## config.mk

```make
export PLATFORM = ihp-sg13g2
export DESIGN_NAME = time_setup_ctrl
export DESIGN_NICKNAME = d
export VERILOG_FILES = /design/src/rtl/clock_pkg.sv /design/src/rtl/btn_edge.sv /design/src/rtl/time_setup_ctrl.sv
export SDC_FILE = /design/constraint.sdc
export NUM_CORES = 1
export LEC_CHECK = 0
export ABC_AREA = 0
export BUFFER_PORTS_ARGS = -buffer_cell sg13g2_buf_2
export CAP_MARGIN = 20
export CORE_MARGIN = 24
export CORE_UTILIZATION = 60
export DETAILED_ROUTE_END_ITERATION = 6
export GPL_TIMING_DRIVEN = 1
export PLACE_DENSITY = 0.82
export SETUP_SLACK_MARGIN = 0.5
export SLEW_MARGIN = 15
export SYNTH_ARGS = -nofsm -noshare
export SYNTH_HDL_FRONTEND = slang
export SYNTH_SLANG_ARGS = --single-unit
```

## constraint.sdc

```tcl
create_clock -name clk -period 1.9 [get_ports clk]
set_input_delay 0.095 -clock clk [delete_from_list [all_inputs] [get_ports clk]]
set_output_delay 0.095 -clock clk [all_outputs]
set_load 0.01 [all_outputs]
```

## src/rtl/clock_pkg.sv

```systemverilog
// rtl/clock_pkg.sv - shared mode/location encodings and BCD digit limits for the clock
package clock_pkg;

  typedef enum logic [1:0] {
    SETUP   = 2'b00,
    TIME24  = 2'b01,
    SECONDS = 2'b10,
    TIME12  = 2'b11
  } modeT;

  typedef enum logic [1:0] {
    LOC_HU = 2'd0,
    LOC_HL = 2'd1,
    LOC_MU = 2'd2,
    LOC_ML = 2'd3
  } locT;

  // Largest legal value of each digit position
  localparam logic [1:0] HU_MAX       = 2'd2;
  localparam logic [3:0] HL_MAX_AT_20 = 4'd3;
  localparam logic [2:0] TENS_MAX     = 3'd5;
  localparam logic [3:0] UNITS_MAX    = 4'd9;

endpackage

```

## src/rtl/btn_edge.sv

```systemverilog
// rtl/btn_edge.sv - button history register and single-cycle rising-edge pulse
module btn_edge (
  input  logic clk,
  input  logic rst_n,
  input  logic btn,
  output logic rise
);

  logic btnQ;

  // Remember last sampled level so a held button yields one pulse only
  always_ff @(posedge clk or negedge rst_n) begin
    if (!rst_n) btnQ <= 1'b0;
    else        btnQ <= btn;
  end

  assign rise = btn & ~btnQ;

endmodule

```

## src/rtl/time_setup_ctrl.sv

```systemverilog
// rtl/time_setup_ctrl.sv - BCD timekeeping, 1 Hz prescaler and push-button time setting
module time_setup_ctrl
  import clock_pkg::*;
#(
  parameter int CLK_HZ = 50_000_000
) (
  input  logic       clk,
  input  logic       rst_n,
  input  logic       btn_mode,
  input  logic       btn_next,
  input  logic       btn_inc,
  output logic [1:0] mode,
  output logic [1:0] location,
  output logic [3:0] secondsLower,
  output logic [2:0] secondsUpper,
  output logic [3:0] minutesLower,
  output logic [2:0] minutesUpper,
  output logic [3:0] hoursLower,
  output logic [1:0] hoursUpper,
  output logic       blink
);

  localparam int               CNT_W    = $clog2(CLK_HZ);
  localparam logic [CNT_W-1:0] CNT_LAST = CNT_W'(CLK_HZ - 1);
  localparam logic [CNT_W-1:0] CNT_HALF = CNT_W'(CLK_HZ / 2 - 1);

  logic [CNT_W-1:0] cnt;
  logic             tick;
  logic             modeEvt, nextEvt, incEvt;
  logic             enterSetup;
  modeT             modeQ, modeD;
  locT              locQ, locD;
  logic [3:0]       secLD, minLD, hrLD;
  logic [2:0]       secUD, minUD;
  logic [1:0]       hrUD;

  btn_edge uModeEdge (.clk(clk), .rst_n(rst_n), .btn(btn_mode), .rise(modeEvt));
  btn_edge uNextEdge (.clk(clk), .rst_n(rst_n), .btn(btn_next), .rise(nextEvt));
  btn_edge uIncEdge  (.clk(clk), .rst_n(rst_n), .btn(btn_inc),  .rise(incEvt));

  assign tick       = (cnt == CNT_LAST);
  assign enterSetup = modeEvt && (modeQ == TIME12);

  // Free-running prescaler; blink flips at the half and full second
  always_ff @(posedge clk or negedge rst_n) begin
    if (!rst_n) begin
      cnt   <= '0;
      blink <= 1'b0;
    end else begin
      cnt <= tick ? '0 : cnt + 1'b1;
      if (cnt == CNT_HALF || tick) blink <= ~blink;
    end
  end

  // Mode state register
  always_ff @(posedge clk or negedge rst_n) begin
    if (!rst_n) modeQ <= SETUP;
    else        modeQ <= modeD;
  end

  // Mode next state: each mode press steps forward, wrapping TIME12 to SETUP
  always_comb begin
    modeD = modeQ;
    if (modeEvt) modeD = modeT'(modeQ + 2'd1);
  end

  // Mode/location outputs straight from registers
  always_comb begin
    mode     = modeQ;
    location = locQ;
  end

  // Next time/location: running tick carry chain, then setup edits
  always_comb begin
    secLD = secondsLower;
    secUD = secondsUpper;
    minLD = minutesLower;
    minUD = minutesUpper;
    hrLD  = hoursLower;
    hrUD  = hoursUpper;
    locD  = locQ;
    if (modeQ != SETUP && tick) begin
      if (secondsLower == UNITS_MAX) begin
        secLD = '0;
        if (secondsUpper == TENS_MAX) begin
          secUD = '0;
          if (minutesLower == UNITS_MAX) begin
            minLD = '0;
            if (minutesUpper == TENS_MAX) begin
              minUD = '0;
              if (hoursUpper == HU_MAX && hoursLower == HL_MAX_AT_20) begin
                hrUD = '0;
                hrLD = '0;
              end else if (hoursLower == UNITS_MAX) begin
                hrLD = '0;
                hrUD = hoursUpper + 2'd1;
              end else begin
                hrLD = hoursLower + 4'd1;
              end
            end else begin
              minUD = minutesUpper + 3'd1;
            end
          end else begin
            minLD = minutesLower + 4'd1;
          end
        end else begin
          secUD = secondsUpper + 3'd1;
        end
      end else begin
        secLD = secondsLower + 4'd1;
      end
    end
    if (enterSetup) begin
      // Seconds clear overrides a coincident tick, so nothing carries upward
      secLD = '0;
      secUD = '0;
      minLD = minutesLower;
      minUD = minutesUpper;
      hrLD  = hoursLower;
      hrUD  = hoursUpper;
      locD  = LOC_HU;
    end else if (modeQ == SETUP && !modeEvt) begin
      if (incEvt) begin
        case (locQ)
          LOC_HU: begin
            if (hoursUpper == HU_MAX) begin
              hrUD = '0;
            end else begin
              hrUD = hoursUpper + 2'd1;
              if (hoursUpper == HU_MAX - 2'd1 && hoursLower > HL_MAX_AT_20) hrLD = HL_MAX_AT_20;
            end
          end
          LOC_HL: begin
            if (hoursLower >= UNITS_MAX || (hoursUpper == HU_MAX && hoursLower >= HL_MAX_AT_20))
              hrLD = '0;
            else
              hrLD = hoursLower + 4'd1;
          end
          LOC_MU:  minUD = (minutesUpper >= TENS_MAX) ? 3'd0 : minutesUpper + 3'd1;
          LOC_ML:  minLD = (minutesLower >= UNITS_MAX) ? 4'd0 : minutesLower + 4'd1;
          default: ;
        endcase
      end
      // Increment above used the old location; advance afterwards
      if (nextEvt) locD = locT'(locQ + 2'd1);
    end
  end

  // Time digits and setup location registers
  always_ff @(posedge clk or negedge rst_n) begin
    if (!rst_n) begin
      secondsLower <= '0;
      secondsUpper <= '0;
      minutesLower <= '0;
      minutesUpper <= '0;
      hoursLower   <= '0;
      hoursUpper   <= '0;
      locQ         <= LOC_HU;
    end else begin
      secondsLower <= secLD;
      secondsUpper <= secUD;
      minutesLower <= minLD;
      minutesUpper <= minUD;
      hoursLower   <= hrLD;
      hoursUpper   <= hrUD;
      locQ         <= locD;
    end
  end

endmodule

```

==> results.md, run 1 <==
- R2R setup slack: roughly 0.50 ns
- Die height: 145.4 um
- Cells after Synth: ~360
- Worst Path Buf+Inv: 0
- Ratio of cells with drive above 1 in the final layout: 17.31%
- ANT cells: 0
- Relative slew slack: 88.28%
- Routed vias: 2827
- Crit Path Max Fanout: 6
- Clock sink count: 54
- Synthesized Nets: 363
- Mean Syn Cell Area: 15.91 um2
- Metal4 GRT Util: 0%
- Layer with the highest usage: Metal2
- Starting Density: 62.16%
- Crit path max-delay family: simple AND/OR/NAND/NOR gates
- Fin nets: 444
- Skew final: 0.01032 ns
- Arr. time, crit path: 1.51 ns
- Final hold viol count: 0
- Largest net degree at the start of global routing: 9
- Period minus WS final: 1.397 ns
- Hold_ws: 0.08148 ns
- CTS tree: built
- Area delta synth->final: 14.18%
- Iteration-0 DRC Markers: 218
- First-pass GRT wire length: 16450 um
- Core Region: 9163 um2
- Longest Clk Path Bufs: 2
- Seq/Total Area, Yosys: between 40% and 50%
- Pins over their fanout limit: 0
- Worst-path cell chain: nand2b_1 -> nor4_2 -> and2_2 -> nand3_1 -> nor4_2 -> o21ai_1
- Placed Instances: between 400 and 500
- # rows: 25
- Outcome: finished, final reports clean
- TNS Setup: 0 ns
- Post-route ant nets: 0
- Slowest stage delay, CP: 0.25 ns
- Fillers: 432
- Setup CP Type: flop to flop
- RePlAce Congestion: between 0.5 and 0.6
- Setup crit start kind: flop
- Worst hold path type: input port to asynchronous set/reset pin
- TritonCTS Buffers: 9
- Die W: 145.4 um
- Crit path max-delay cell type: nor4_2
- Setup slack after layout: slightly above 0.5 ns
- Max frequency: 716.0 MHz
- All-layer global routing usage: roughly 6.6%
- DR WL/cell: 23.59 um
- Max Cap Violations: 0
- Detailed Routing Iterations Pass 1: 4
- Maximum VDD drop: 5544 uV
- Leading cell type in the layout, fill and taps excluded: dfrbpq_1
- Crit share post-route: 73.51%
- Crit path top cell by count: nor4_2
- Worst-path clk slew: 0.05 ns
- Metal3 Resource Use GR: under 10%
- Leakage Power: 200.5 nW
- HPWL after DPL: 7493 um
- Worst slack at placement: approximately 0.35 ns
- Total Routed Length: roughly 10000 um
- Metal2 Use GR: 18.13%
- Setup-failing EPs final: 0
- Syn Std Cell Area: 5695 um2
- Vias in the first global route: 2689
- DRC: 0
- Port buffer count: 29
- Initial antenna violation count: 0
- Vias per cell: 6.440
- Pwr Density: 448.9 nW/um2
- Clk root buf: buf_4
- Finished Layout Cells: 439
- Endpoint class of the critical path: flop
- Syn. warnings: 1
- Distinct cells, synth: 34
- Yosys reg bits: 54
- Count of final max-slew check failures: 0
- GRT overflow: 0
- Tap Count: 0
- H-tree Lvls: 3
- RSZ-0062 raised after global routing: true
- Clk Latency, worst-skew pair: roughly 0.24 ns
- WP data required: between 2 and 2.5 ns
- Ys flop type: dfrbpq_1
- Most frequent cells in the layout: dfrbpq_1 (50), buf_1 (43), nor2_1 (35), buf_2 (35), nand3_1 (27)
- # IOs: 30
- Actual slew at the worst max-slew pin: 0.2939 ns
- Die ar.: ~21000 um2
==> synthesized netlist by cell type, drive strengths merged, types with 6 or more instances <==
cell     n  share of area, %
nand3   27               4.3
o21ai   22               3.5
a21oi   23               3.9
or3      6               1.4
nor2b    7               1.2
nand2b  10               1.6
inv     12               1.1
nor2    37               4.8
a22oi    7               1.3
buf     13               2.0
and2    15               2.4
nand4   11               2.1
nor3     9               1.4
xor2    14               3.6
nor4    14               3.6
nand2   28               3.6
dfrbpq  54                46
xnor2   18               4.6
and3     7               1.6
==> final cells by class <==
type / count / area, um2 / share of cell area [%]
clock inverter: 2 / 10.89 / 0.1674
timing repair buffer: 83 / 707.6 / 10.88
inverter: 12 / 65.32 / 1.004
sequential: 54 / 2653 / 40.79
clock buffer: 9 / 130.6 / 2.009
multi-input combinational: 279 / 2936 / 45.15
==> per-layer routing <==
metal	wire [um]	vias up
Metal1	-	1463
Metal2	5687	1281
Metal3	4250	83
Metal4	420	0
Metal5	0	-
==> power by group <==
part           internal (mW)  total [mW]  switching (mW)
Combinational          0.269       0.616           0.347
Clock                  0.178       0.415           0.237
Sequential              1.74        1.89           0.147
==> kinds of logic after synthesis <==
family	after synthesis	share of synthesized area, %
buffers and inverters	25	3.122
XOR/XNOR	32	8.156
multiplexers	3	0.9558
flip-flops	54	46.45
AND/OR/NAND/NOR	187	31.51
AO/OA/AOI/OAI	57	9.808
==> worst paths after layout <==
check | end | depth (start not counted) | startpoint
max | hoursUpper[1] | 6 | secondsLower[2]
min | cnt[16] | 1 | rst_n
max reg2reg | hoursUpper[1] | 6 | secondsLower[2]
min reg2reg | cnt[3] | 1 | cnt[3]
max in group asynchronous | cnt[15] | 3 | rst_n
min in group clk | mode[0] | 3 | btn_mode
==> sequential cells by signal, summed over array words and instances (netlist names) <==
signal          cells
uNextEdge.btnQ      1
cnt                26
hoursLower          4
location            2
uModeEdge.btnQ      1
uIncEdge.btnQ       1
blink               1
minutesLower        4
minutesUpper        3
secondsLower        4
mode                2
secondsUpper        3
hoursUpper          2
==> through the flow <==
stage	utilization (%)	power, mW	instance area (um2)
global route	70.97	3.056	6503
global placement	66.02	2.487	6049
finish	70.97	2.919	6503
detailed placement	66.02	2.502	6049
floorplan	-	2.238	5695
CTS	68.71	2.912	6296
==> repair_timing <==
item / 4_1_cts / 5_1_grt
endpoints found under the setup margin: 17 / 29
setup buffers: 6 / 17
resized for setup: 2 / 18
hold buffers: 3 / 0
hold endpoints to repair: 3 / 0
pin swaps: 5 / 17
Note: power is estimated with default switching activity, not from simulation.
==> inputs of run 2 (changes only) <==
--- a/config.mk
+++ b/config.mk
@@ -5,14 +5,14 @@
 export SDC_FILE = /design/constraint.sdc
 export NUM_CORES = 1
 export LEC_CHECK = 0
-export ABC_AREA = 0
+export ABC_AREA = 1
 export BUFFER_PORTS_ARGS = -buffer_cell sg13g2_buf_2
 export CAP_MARGIN = 20
 export CORE_MARGIN = 24
-export CORE_UTILIZATION = 60
+export CORE_UTILIZATION = 59
 export DETAILED_ROUTE_END_ITERATION = 6
 export GPL_TIMING_DRIVEN = 1
-export PLACE_DENSITY = 0.82
+export PLACE_DENSITY = 0.81
 export SETUP_SLACK_MARGIN = 0.5
 export SLEW_MARGIN = 15
 export SYNTH_ARGS = -nofsm -noshare
==> constraint.sdc (replaced) <==
create_clock -name clk -period 1.31 [get_ports clk]
set_input_delay 0.0655 -clock clk [delete_from_list [all_inputs] [get_ports clk]]
set_output_delay 0.0655 -clock clk [all_outputs]
set_load 0.01 [all_outputs]
==> results.md, run 2 <==
- Outcome: complete, but fails checks
- Failing checks: setup timing
- Mean Syn Cell Area: 13.86 um2 (-13%)
- Pwr Density: 636.3 nW/um2 (+42%)
- Actual slew at the worst max-slew pin: 0.3871 ns (+0.09320 ns)
- Worst Setup SP: cnt[15]
- Max Cap Violations: 0 (unchanged)
- Skew final: 0.01035 ns (+0.00002630 ns)
- Most frequent cells in the layout: buf_1 (122), inv_1 (56), dfrbpq_1 (44), buf_2 (44), nor2_1 (39)
- Worst hold path type: input port to asynchronous set/reset pin
- Leading cell type in the layout, fill and taps excluded: buf_1
- HPWL after DPL: 8498 um (+13%)
- Length of routed wiring on Metal2: 6997 um (+23%)
- Area leader, netlist: dfrbpq_1
- Pins over their fanout limit: 0 (unchanged)
- Wire length on Metal4: 1813 um (+330%)
- Mux contribution to synthesized area: 0% (-0.96 points)
- # IOs: 30 (unchanged)
- H-tree Lvls: 3 (unchanged)
- Max reg flops: 26 (unchanged)
- Worst Setup EP: minutesLower[3]
- Compound-cell area share of the yosys netlist: 9.995% (+0.19 points)
- Final Util: 86.40% (+15 points)
- Relative slew slack: 84.56% (-3.7 points)
- Hold_ws: 0.07920 ns (-0.002280 ns)
- Synth top area share: 47.95% (+1.5 points)
- Longest Clk Path Bufs: 2 (unchanged)
- Clk root buf: buf_4
- Largest register by flop count: cnt
- Clk Latency, worst-skew pair: 0.24 ns (about the same)
- Crit share post-route: 116.4% (+43 points)
- Cells after Synth: 398 (+11%)
- RSZ-0062 raised after global routing: true
- Dominant cell by count in the synthesized netlist: inv_1
- Period minus WS final: 1.525 ns (+0.1284 ns)
- Routed vias: 3640 (+29%)
- Max frequency: 655.7 MHz (-8.4%)
- Syn. warnings: 1 (unchanged)
- Final hold viol count: 0 (unchanged)
- Port buffer count: 29 (unchanged)
- Die ar.: 20940 um2 (-0.99%)
- CTS tree: built
- Setup CP Type: flop to flop
- Synth top area cells: dfrbpq_1 (48%), nor2_1 (7.9%), nand2_1 (6.7%), inv_1 (6.2%), a21oi_1 (5.8%)
- Distinct cells, synth: 24 (-29%)
- First-pass GRT wire length: 19790 um (+20%)
- TritonCTS Buffers: 9 (unchanged)
- Fin nets: 586 (+32%)
- Setup crit start kind: flop
- Synth top cells by count: inv_1 (63), nor2_1 (60), dfrbpq_1 (54)
- Yosys reg bits: 54 (unchanged)
- Ys flop type: dfrbpq_1
- Tot Pwr: 4.812 mW (+65%)
- DRC: 0 (unchanged)
- Highest routed metal layer: Metal5
- Synthesized Nets: 403 (+11%)
- Arr. time, crit path: 1.66 ns (+0.15 ns)
- Setup slack after layout: -0.2151 ns (-0.7184 ns)
- Worst R2R End: minutesLower[3]
- Vias per cell: 6.222 (-3.4%)
- Count of final max-slew check failures: 0 (unchanged)
- Core Region: 8753 um2 (-4.5%)
- Clock sink count: 54 (unchanged)
- Die W: 144.7 um (-0.50%)
- WP data required: 1.44 ns (-0.58 ns)
- Syn Std Cell Area: 5518 um2 (-3.1%)
- Post-route ant nets: 0 (unchanged)
- Leakage Power: 134.2 nW (-33%)
- Crit path max-delay cell type: dfrbpq_1
- Maximum VDD drop: 8981 uV (+62%)
- Main combinational cell family by area after synthesis: simple AND/OR/NAND/NOR gates
- Post-synthesis simple-gate area fraction: 30.58% (-0.93 points)
- Ratio of cells with drive above 1 in the final layout: 27.01% (+9.7 points)
- Endpoint class of the critical path: flop
- TNS Setup: -4.065 ns (-4.065 ns)
- Setup-failing EPs final: 34 (+34)
- Placed Instances: 522 (+30%)
- Crit Path Max Fanout: 3 (-3)
- Starting Density: 63.04% (+0.88 points)
- RePlAce Congestion: 0.4935 (-1.5%)
- Crit path top cell by count: nor2_2
- Xor/xnor share of the synthesized area: 4.735% (-3.4 points)
- Seq/Total Area, Yosys: 47.95% (+1.5 points)
- Slowest stage delay, CP: 0.21 ns (-0.04 ns)
- Worst-path clk slew: 0.06 ns (about the same)
- Finished Layout Cells: 585 (+33%)
- Vias in the first global route: 3298 (+23%)
- Iteration-0 DRC Markers: 444 (+100%)
- Initial antenna violation count: 0 (unchanged)
- Tap Count: 0 (unchanged)
- # rows: 24 (-4.0%)
- Area delta synth->final: 37.06%
- Die height: 144.7 um (-0.50%)
- Total Routed Length: 14140 um (+36%)
- FF-to-FF path depth: 12 (+6)
- All-layer global routing usage: 7.872% (+1.3 points)
- Largest net degree at the start of global routing: 9 (unchanged)
- Metal3 WL: 5281 um (+24%)
- R2R setup slack: -0.22 ns (-0.72 ns)
- Worst R2R Start: cnt[15]
- DR WL/cell: 24.17 um (+2.4%)
- GRT overflow: 0 (unchanged)
- ANT cells: 0 (unchanged)
- Detailed Routing Iterations Pass 1: 5 (+1)
- Worst-path cell chain: nand2_1 -> nor2_2 -> nand3_1 -> nor2b_1 -> nand4_1 -> buf_2 -> buf_2 -> inv_2 -> nor2_2 -> nor2_2 -> nor2_1 -> a21o_1
[run 2: cell count changes in the layout (fill, tap and decap cells not counted), sizes merged, moves of 10 or more]
cell   previous run  this run
a21oi            23        35
and2             15         2
buf              89       185
inv              14        66
nand2            28        52
nor2             37        60
nor3              9        31
xor2             14         4
[run 2: critical path: cells and delay by family (launching register included)]
| family | cells | cell delay, ns |
|---|---|---|
| AO/OA/AOI/OAI | 1 | 0.11 |
| AND/OR/NAND/NOR | 8 | 0.84 |
| buffers and inverters | 3 | 0.27 |
| flip-flops | 1 | 0.21 |
[run 2: per-layer routing]
| metal | vias to the layer above | track usage [%] |
|---|---|---|
| Metal1 | 1712 | - |
| Metal5 | - | 0 |
| Metal3 | 308 | 10.99 |
| Metal4 | 8 | 0.9653 |
| Metal2 | 1612 | 20.81 |
[run 2: final cells by class]
| cell class | instances | area, um2 |
|---|---|---|
| Clock inverter | 2 | 10.89 |
| Clock buffer | 13 | 159.7 |
| Inverter | 64 | 366.5 |
| Fill cell | 295 | 1190 |
| Multi-Input combinational cell | 277 | 2827 |
| Sequential cell | 54 | 2664 |
| Timing Repair Buffer | 175 | 1535 |
[run 2: cells by family (layout without fill, tap and decap cells)]
logic type	after synthesis	in the layout
compound gates	60	60
flops	54	54
xor+xnor	18	18
buf+inv	67	254
simple gates	199	199
[run 2: what timing repair did]
| action | CTS | global route |
|---|---|---|
| pin swaps | 20 | 23 |
| resized for setup | 46 | 49 |
| hold buffers | 3 | 0 |
| endpoints found under the setup margin | 44 | 46 |
| hold endpoints to repair | 3 | 0 |
| setup buffers | 23 | 22 |
[run 2: how the worst min path moves through the flow]
stage	start	to	slack, ns	depth (start not counted)
6_report	rst_n	cnt[11]	0.08	1
5_1_grt	rst_n	cnt[11]	0.07	1
4_1_cts	rst_n	cnt[11]	0.08	1
3_5_place_dp	btn_mode	uModeEdge.btnQ	0.16	1
3_3_place_gp	btn_inc	uIncEdge.btnQ	0.16	1
2_1_floorplan	btn_inc	uIncEdge.btnQ	0.1	0
[run 2: through the flow]
stage / setup WS, ns / cell area [um2]
floorplan: -0.2254 / 5616
global placement: -0.06714 / 6583
detailed placement: -0.1102 / 6583
CTS: -0.1000 / 7161
global route: -0.3272 / 7562
finish: -0.2151 / 7562
[run 2: power breakdown]
part / switching, mW / internal (mW) / total, mW
clock network: 0.377 / 0.293 / 0.670
registers: 0.188 / 2.58 / 2.77
logic: 0.830 / 0.546 / 1.38
total: 1.40 / 3.42 / 4.81
==> inputs of run 3 (changes only) <==
--- a/config.mk
+++ b/config.mk
@@ -12,6 +12,7 @@
 export CORE_UTILIZATION = 59
 export DETAILED_ROUTE_END_ITERATION = 6
 export GPL_TIMING_DRIVEN = 1
+export MAX_ROUTING_LAYER = Metal4
 export PLACE_DENSITY = 0.81
 export SETUP_SLACK_MARGIN = 0.5
 export SLEW_MARGIN = 15
==> results.md, run 3 (synthesis results as in run 2) <==
- Outcome: complete, but fails checks
- Failing checks: setup timing
- Starting Density: 63.04% (unchanged)
- DRC: 0 (unchanged)
- Worst Path Buf+Inv: 3 (unchanged)
- Period minus WS final: 1.523 ns (-0.001983 ns)
- Final hold viol count: 0 (unchanged)
- Iteration-0 DRC Markers: 402 (-9.5%)
- Actual slew at the worst max-slew pin: 0.4039 ns (+0.01677 ns)
- Leading cell type in the layout, fill and taps excluded: buf_1
- Largest net degree at the start of global routing: 9 (unchanged)
- Clock sink count: 54 (unchanged)
- Worst-path clk slew: 0.06 ns (about the same)
- Die W: 144.7 um (unchanged)
- Pins over their fanout limit: 0 (unchanged)
- Vias in the first global route: 3323 (+0.76%)
- Clk root buf: buf_4
- Slowest stage delay, CP: 0.20 ns (about the same)
- Total Routed Length: 13950 um (-1.3%)
- Max frequency: 656.6 MHz (+0.13%)
- Core Region: 8753 um2 (unchanged)
- # IOs: 30 (unchanged)
- Die ar.: 20940 um2 (unchanged)
- Pwr Density: 637.6 nW/um2 (+0.20%)
- Max Cap Violations: 0 (unchanged)
- Count of final max-slew check failures: 0 (unchanged)
- Skew final: 0.01277 ns (+0.002425 ns)
- Endpoint class of the critical path: flop
- Placed Instances: 522 (unchanged)
- Leakage Power: 136.0 nW (+1.4%)
- Sw Ratio: 28.64% (-0.35 points)
- Area delta synth->final: 36.11%
- Setup crit start kind: flop
- Worst hold path type: input port to asynchronous set/reset pin
- Internal power: 3.417 mW (about the same)
- TritonCTS Buffers: 9 (unchanged)
- Port buffer count: 29 (unchanged)
- CTS tree: built
- FF-to-FF path depth: 11 (-1)
- Relative slew slack: 83.89% (-0.67 points)
- Worst-path cell chain: nand2_1 -> nor2_2 -> buf_1 -> inv_1 -> nor3_1 -> nand4_1 -> buf_4 -> nor3_2 -> nand3_1 -> nand2_1 -> nor2b_2
- Part of the power in registers: 57.6% (about the same)
- Die height: 144.7 um (unchanged)
- Worst slack at placement: -0.1102 ns (unchanged)
- Crit share post-route: 116.3% (-0.15 points)
- Crit path max-delay family: simple AND/OR/NAND/NOR gates
- Initial antenna violation count: 0 (unchanged)
- Vias per cell: 6.285 (+1.0%)
- Fillers: 310 (+5.1%)
- Max reg flops: 26 (unchanged)
- Crit path top cell by count: nand2_1
- First-pass GRT wire length: 19780 um (about the same)
- WP data required: 1.42 ns (-0.02 ns)
- Post-route cell area: 7510 um2 (-0.70%)
- Setup-failing EPs final: 33 (-2.9%)
- Clk Latency, worst-skew pair: 0.24 ns (about the same)
- Largest register by flop count: cnt
- RSZ-0062 raised after global routing: true
- Ratio of cells with drive above 1 in the final layout: 27.16% (+0.15 points)
- Sw Pwr: 1.371 mW (-1.7%)
- GRT overflow: 0 (unchanged)
- Worst R2R Start: cnt[14]
- RePlAce Congestion: 0.6079 (+23%)
- Crit Path Max Fanout: 3 (unchanged)
- Detailed Routing Iterations Pass 1: 5 (unchanged)
- Arr. time, crit path: 1.64 ns (-0.02 ns)
- Setup slack after layout: -0.2131 ns (+0.001983 ns)
- R2R setup slack: -0.21 ns (about the same)
- Dpl cell area: 6583 um2 (unchanged)
- Clock power frac: 14.1% (+0.2 points)
- Logic pwr share: 28.3% (-0.3 points)
- H-tree Lvls: 3 (unchanged)
- DR WL/cell: 24.13 um (-0.14%)
- Worst R2R End: cnt[23]
- Setup CP Type: flop to flop
- HPWL after DPL: 8498 um (unchanged)
- ANT cells: 0 (unchanged)
- Tap Count: 0 (unchanged)
- Finished Layout Cells: 578 (-1.2%)
- All-layer global routing usage: 10.90% (+3.0 points)
- Longest Clk Path Bufs: 2 (unchanged)
- Most frequent cells in the layout: buf_1 (115), inv_1 (56), dfrbpq_1 (45), buf_2 (44), nor2_1 (40)
- Fin nets: 579 (-1.2%)
- Hold_ws: 0.08138 ns (+0.002183 ns)
- Maximum VDD drop: 9349 uV (+4.1%)
- Post-route ant nets: 0 (unchanged)
- Crit path max-delay cell type: dfrbpq_1
- # rows: 24 (unchanged)
- Routed vias: 3633 (-0.19%)
-- run 3: power by group through the flow --
stage	Combinational, mW	Clock (mW)	Sequential [mW]
after floorplan	0.627	0	2.83
after global placement	1.15	0	2.76
after detailed placement	1.20	0	2.77
after CTS	1.27	0.665	2.75
after global routing	1.49	0.737	2.79
final	1.36	0.673	2.76
-- run 3: what timing repair did --
item / CTS / global route
setup endpoints to repair: 44 / 46
setup buffers: 23 / 15
resized for setup: 46 / 48
pin swaps: 20 / 22
endpoints found under the hold margin: 3 / 0
gates cloned: 0 / 0
hold buffers: 3 / 0
-- run 3: worst max-delay path by stage --
stage,from,end,slack [ns],cells after the start
after global routing,cnt[15],cnt[23],-0.35,11
final,cnt[14],cnt[23],-0.21,11
after detailed placement,cnt[12],minutesUpper[1],-0.11,11
after floorplan,cnt[0],cnt[23],-0.23,9
after CTS,cnt[0],cnt[23],-0.10,11
after global placement,cnt[14],cnt[20],-0.07,11
-- run 3: metrics by stage --
| stage | total power, mW | setup TNS (ns) | utilization (%) |
|---|---|---|---|
| finish | 4.788 | -3.948 | 85.80 |
| global route | 5.009 | -8.124 | 85.80 |
| CTS | 4.680 | -1.095 | 81.82 |
| detailed placement | 3.973 | -1.390 | 75.21 |
| global placement | 3.917 | -0.3697 | 75.21 |
| floorplan | 3.457 | -3.258 | - |
-- run 3: layer usage --
metal / wire length [um] / global-route usage (%) / part of all wire, % / vias to the layer above
Metal5: 0 / - / 0 / -
Metal2: 6788 / 20.70 / 49 / 1632
Metal3: 5324 / 11.01 / 38 / 303
Metal4: 1835 / 0.9653 / 13 / 0
Metal1: - / - / - / 1698
-- run 3: cell type report --
cell class | count | area (um2) | share of cell area, %
sequential | 54 | 2662 | 35.44
clock inverter | 2 | 10.89 | 0.1450
timing repair buffer | 168 | 1484 | 19.76
clock buffer | 13 | 159.7 | 2.126
multi-input combinational | 277 | 2827 | 37.64
inverter | 64 | 366.5 | 4.880
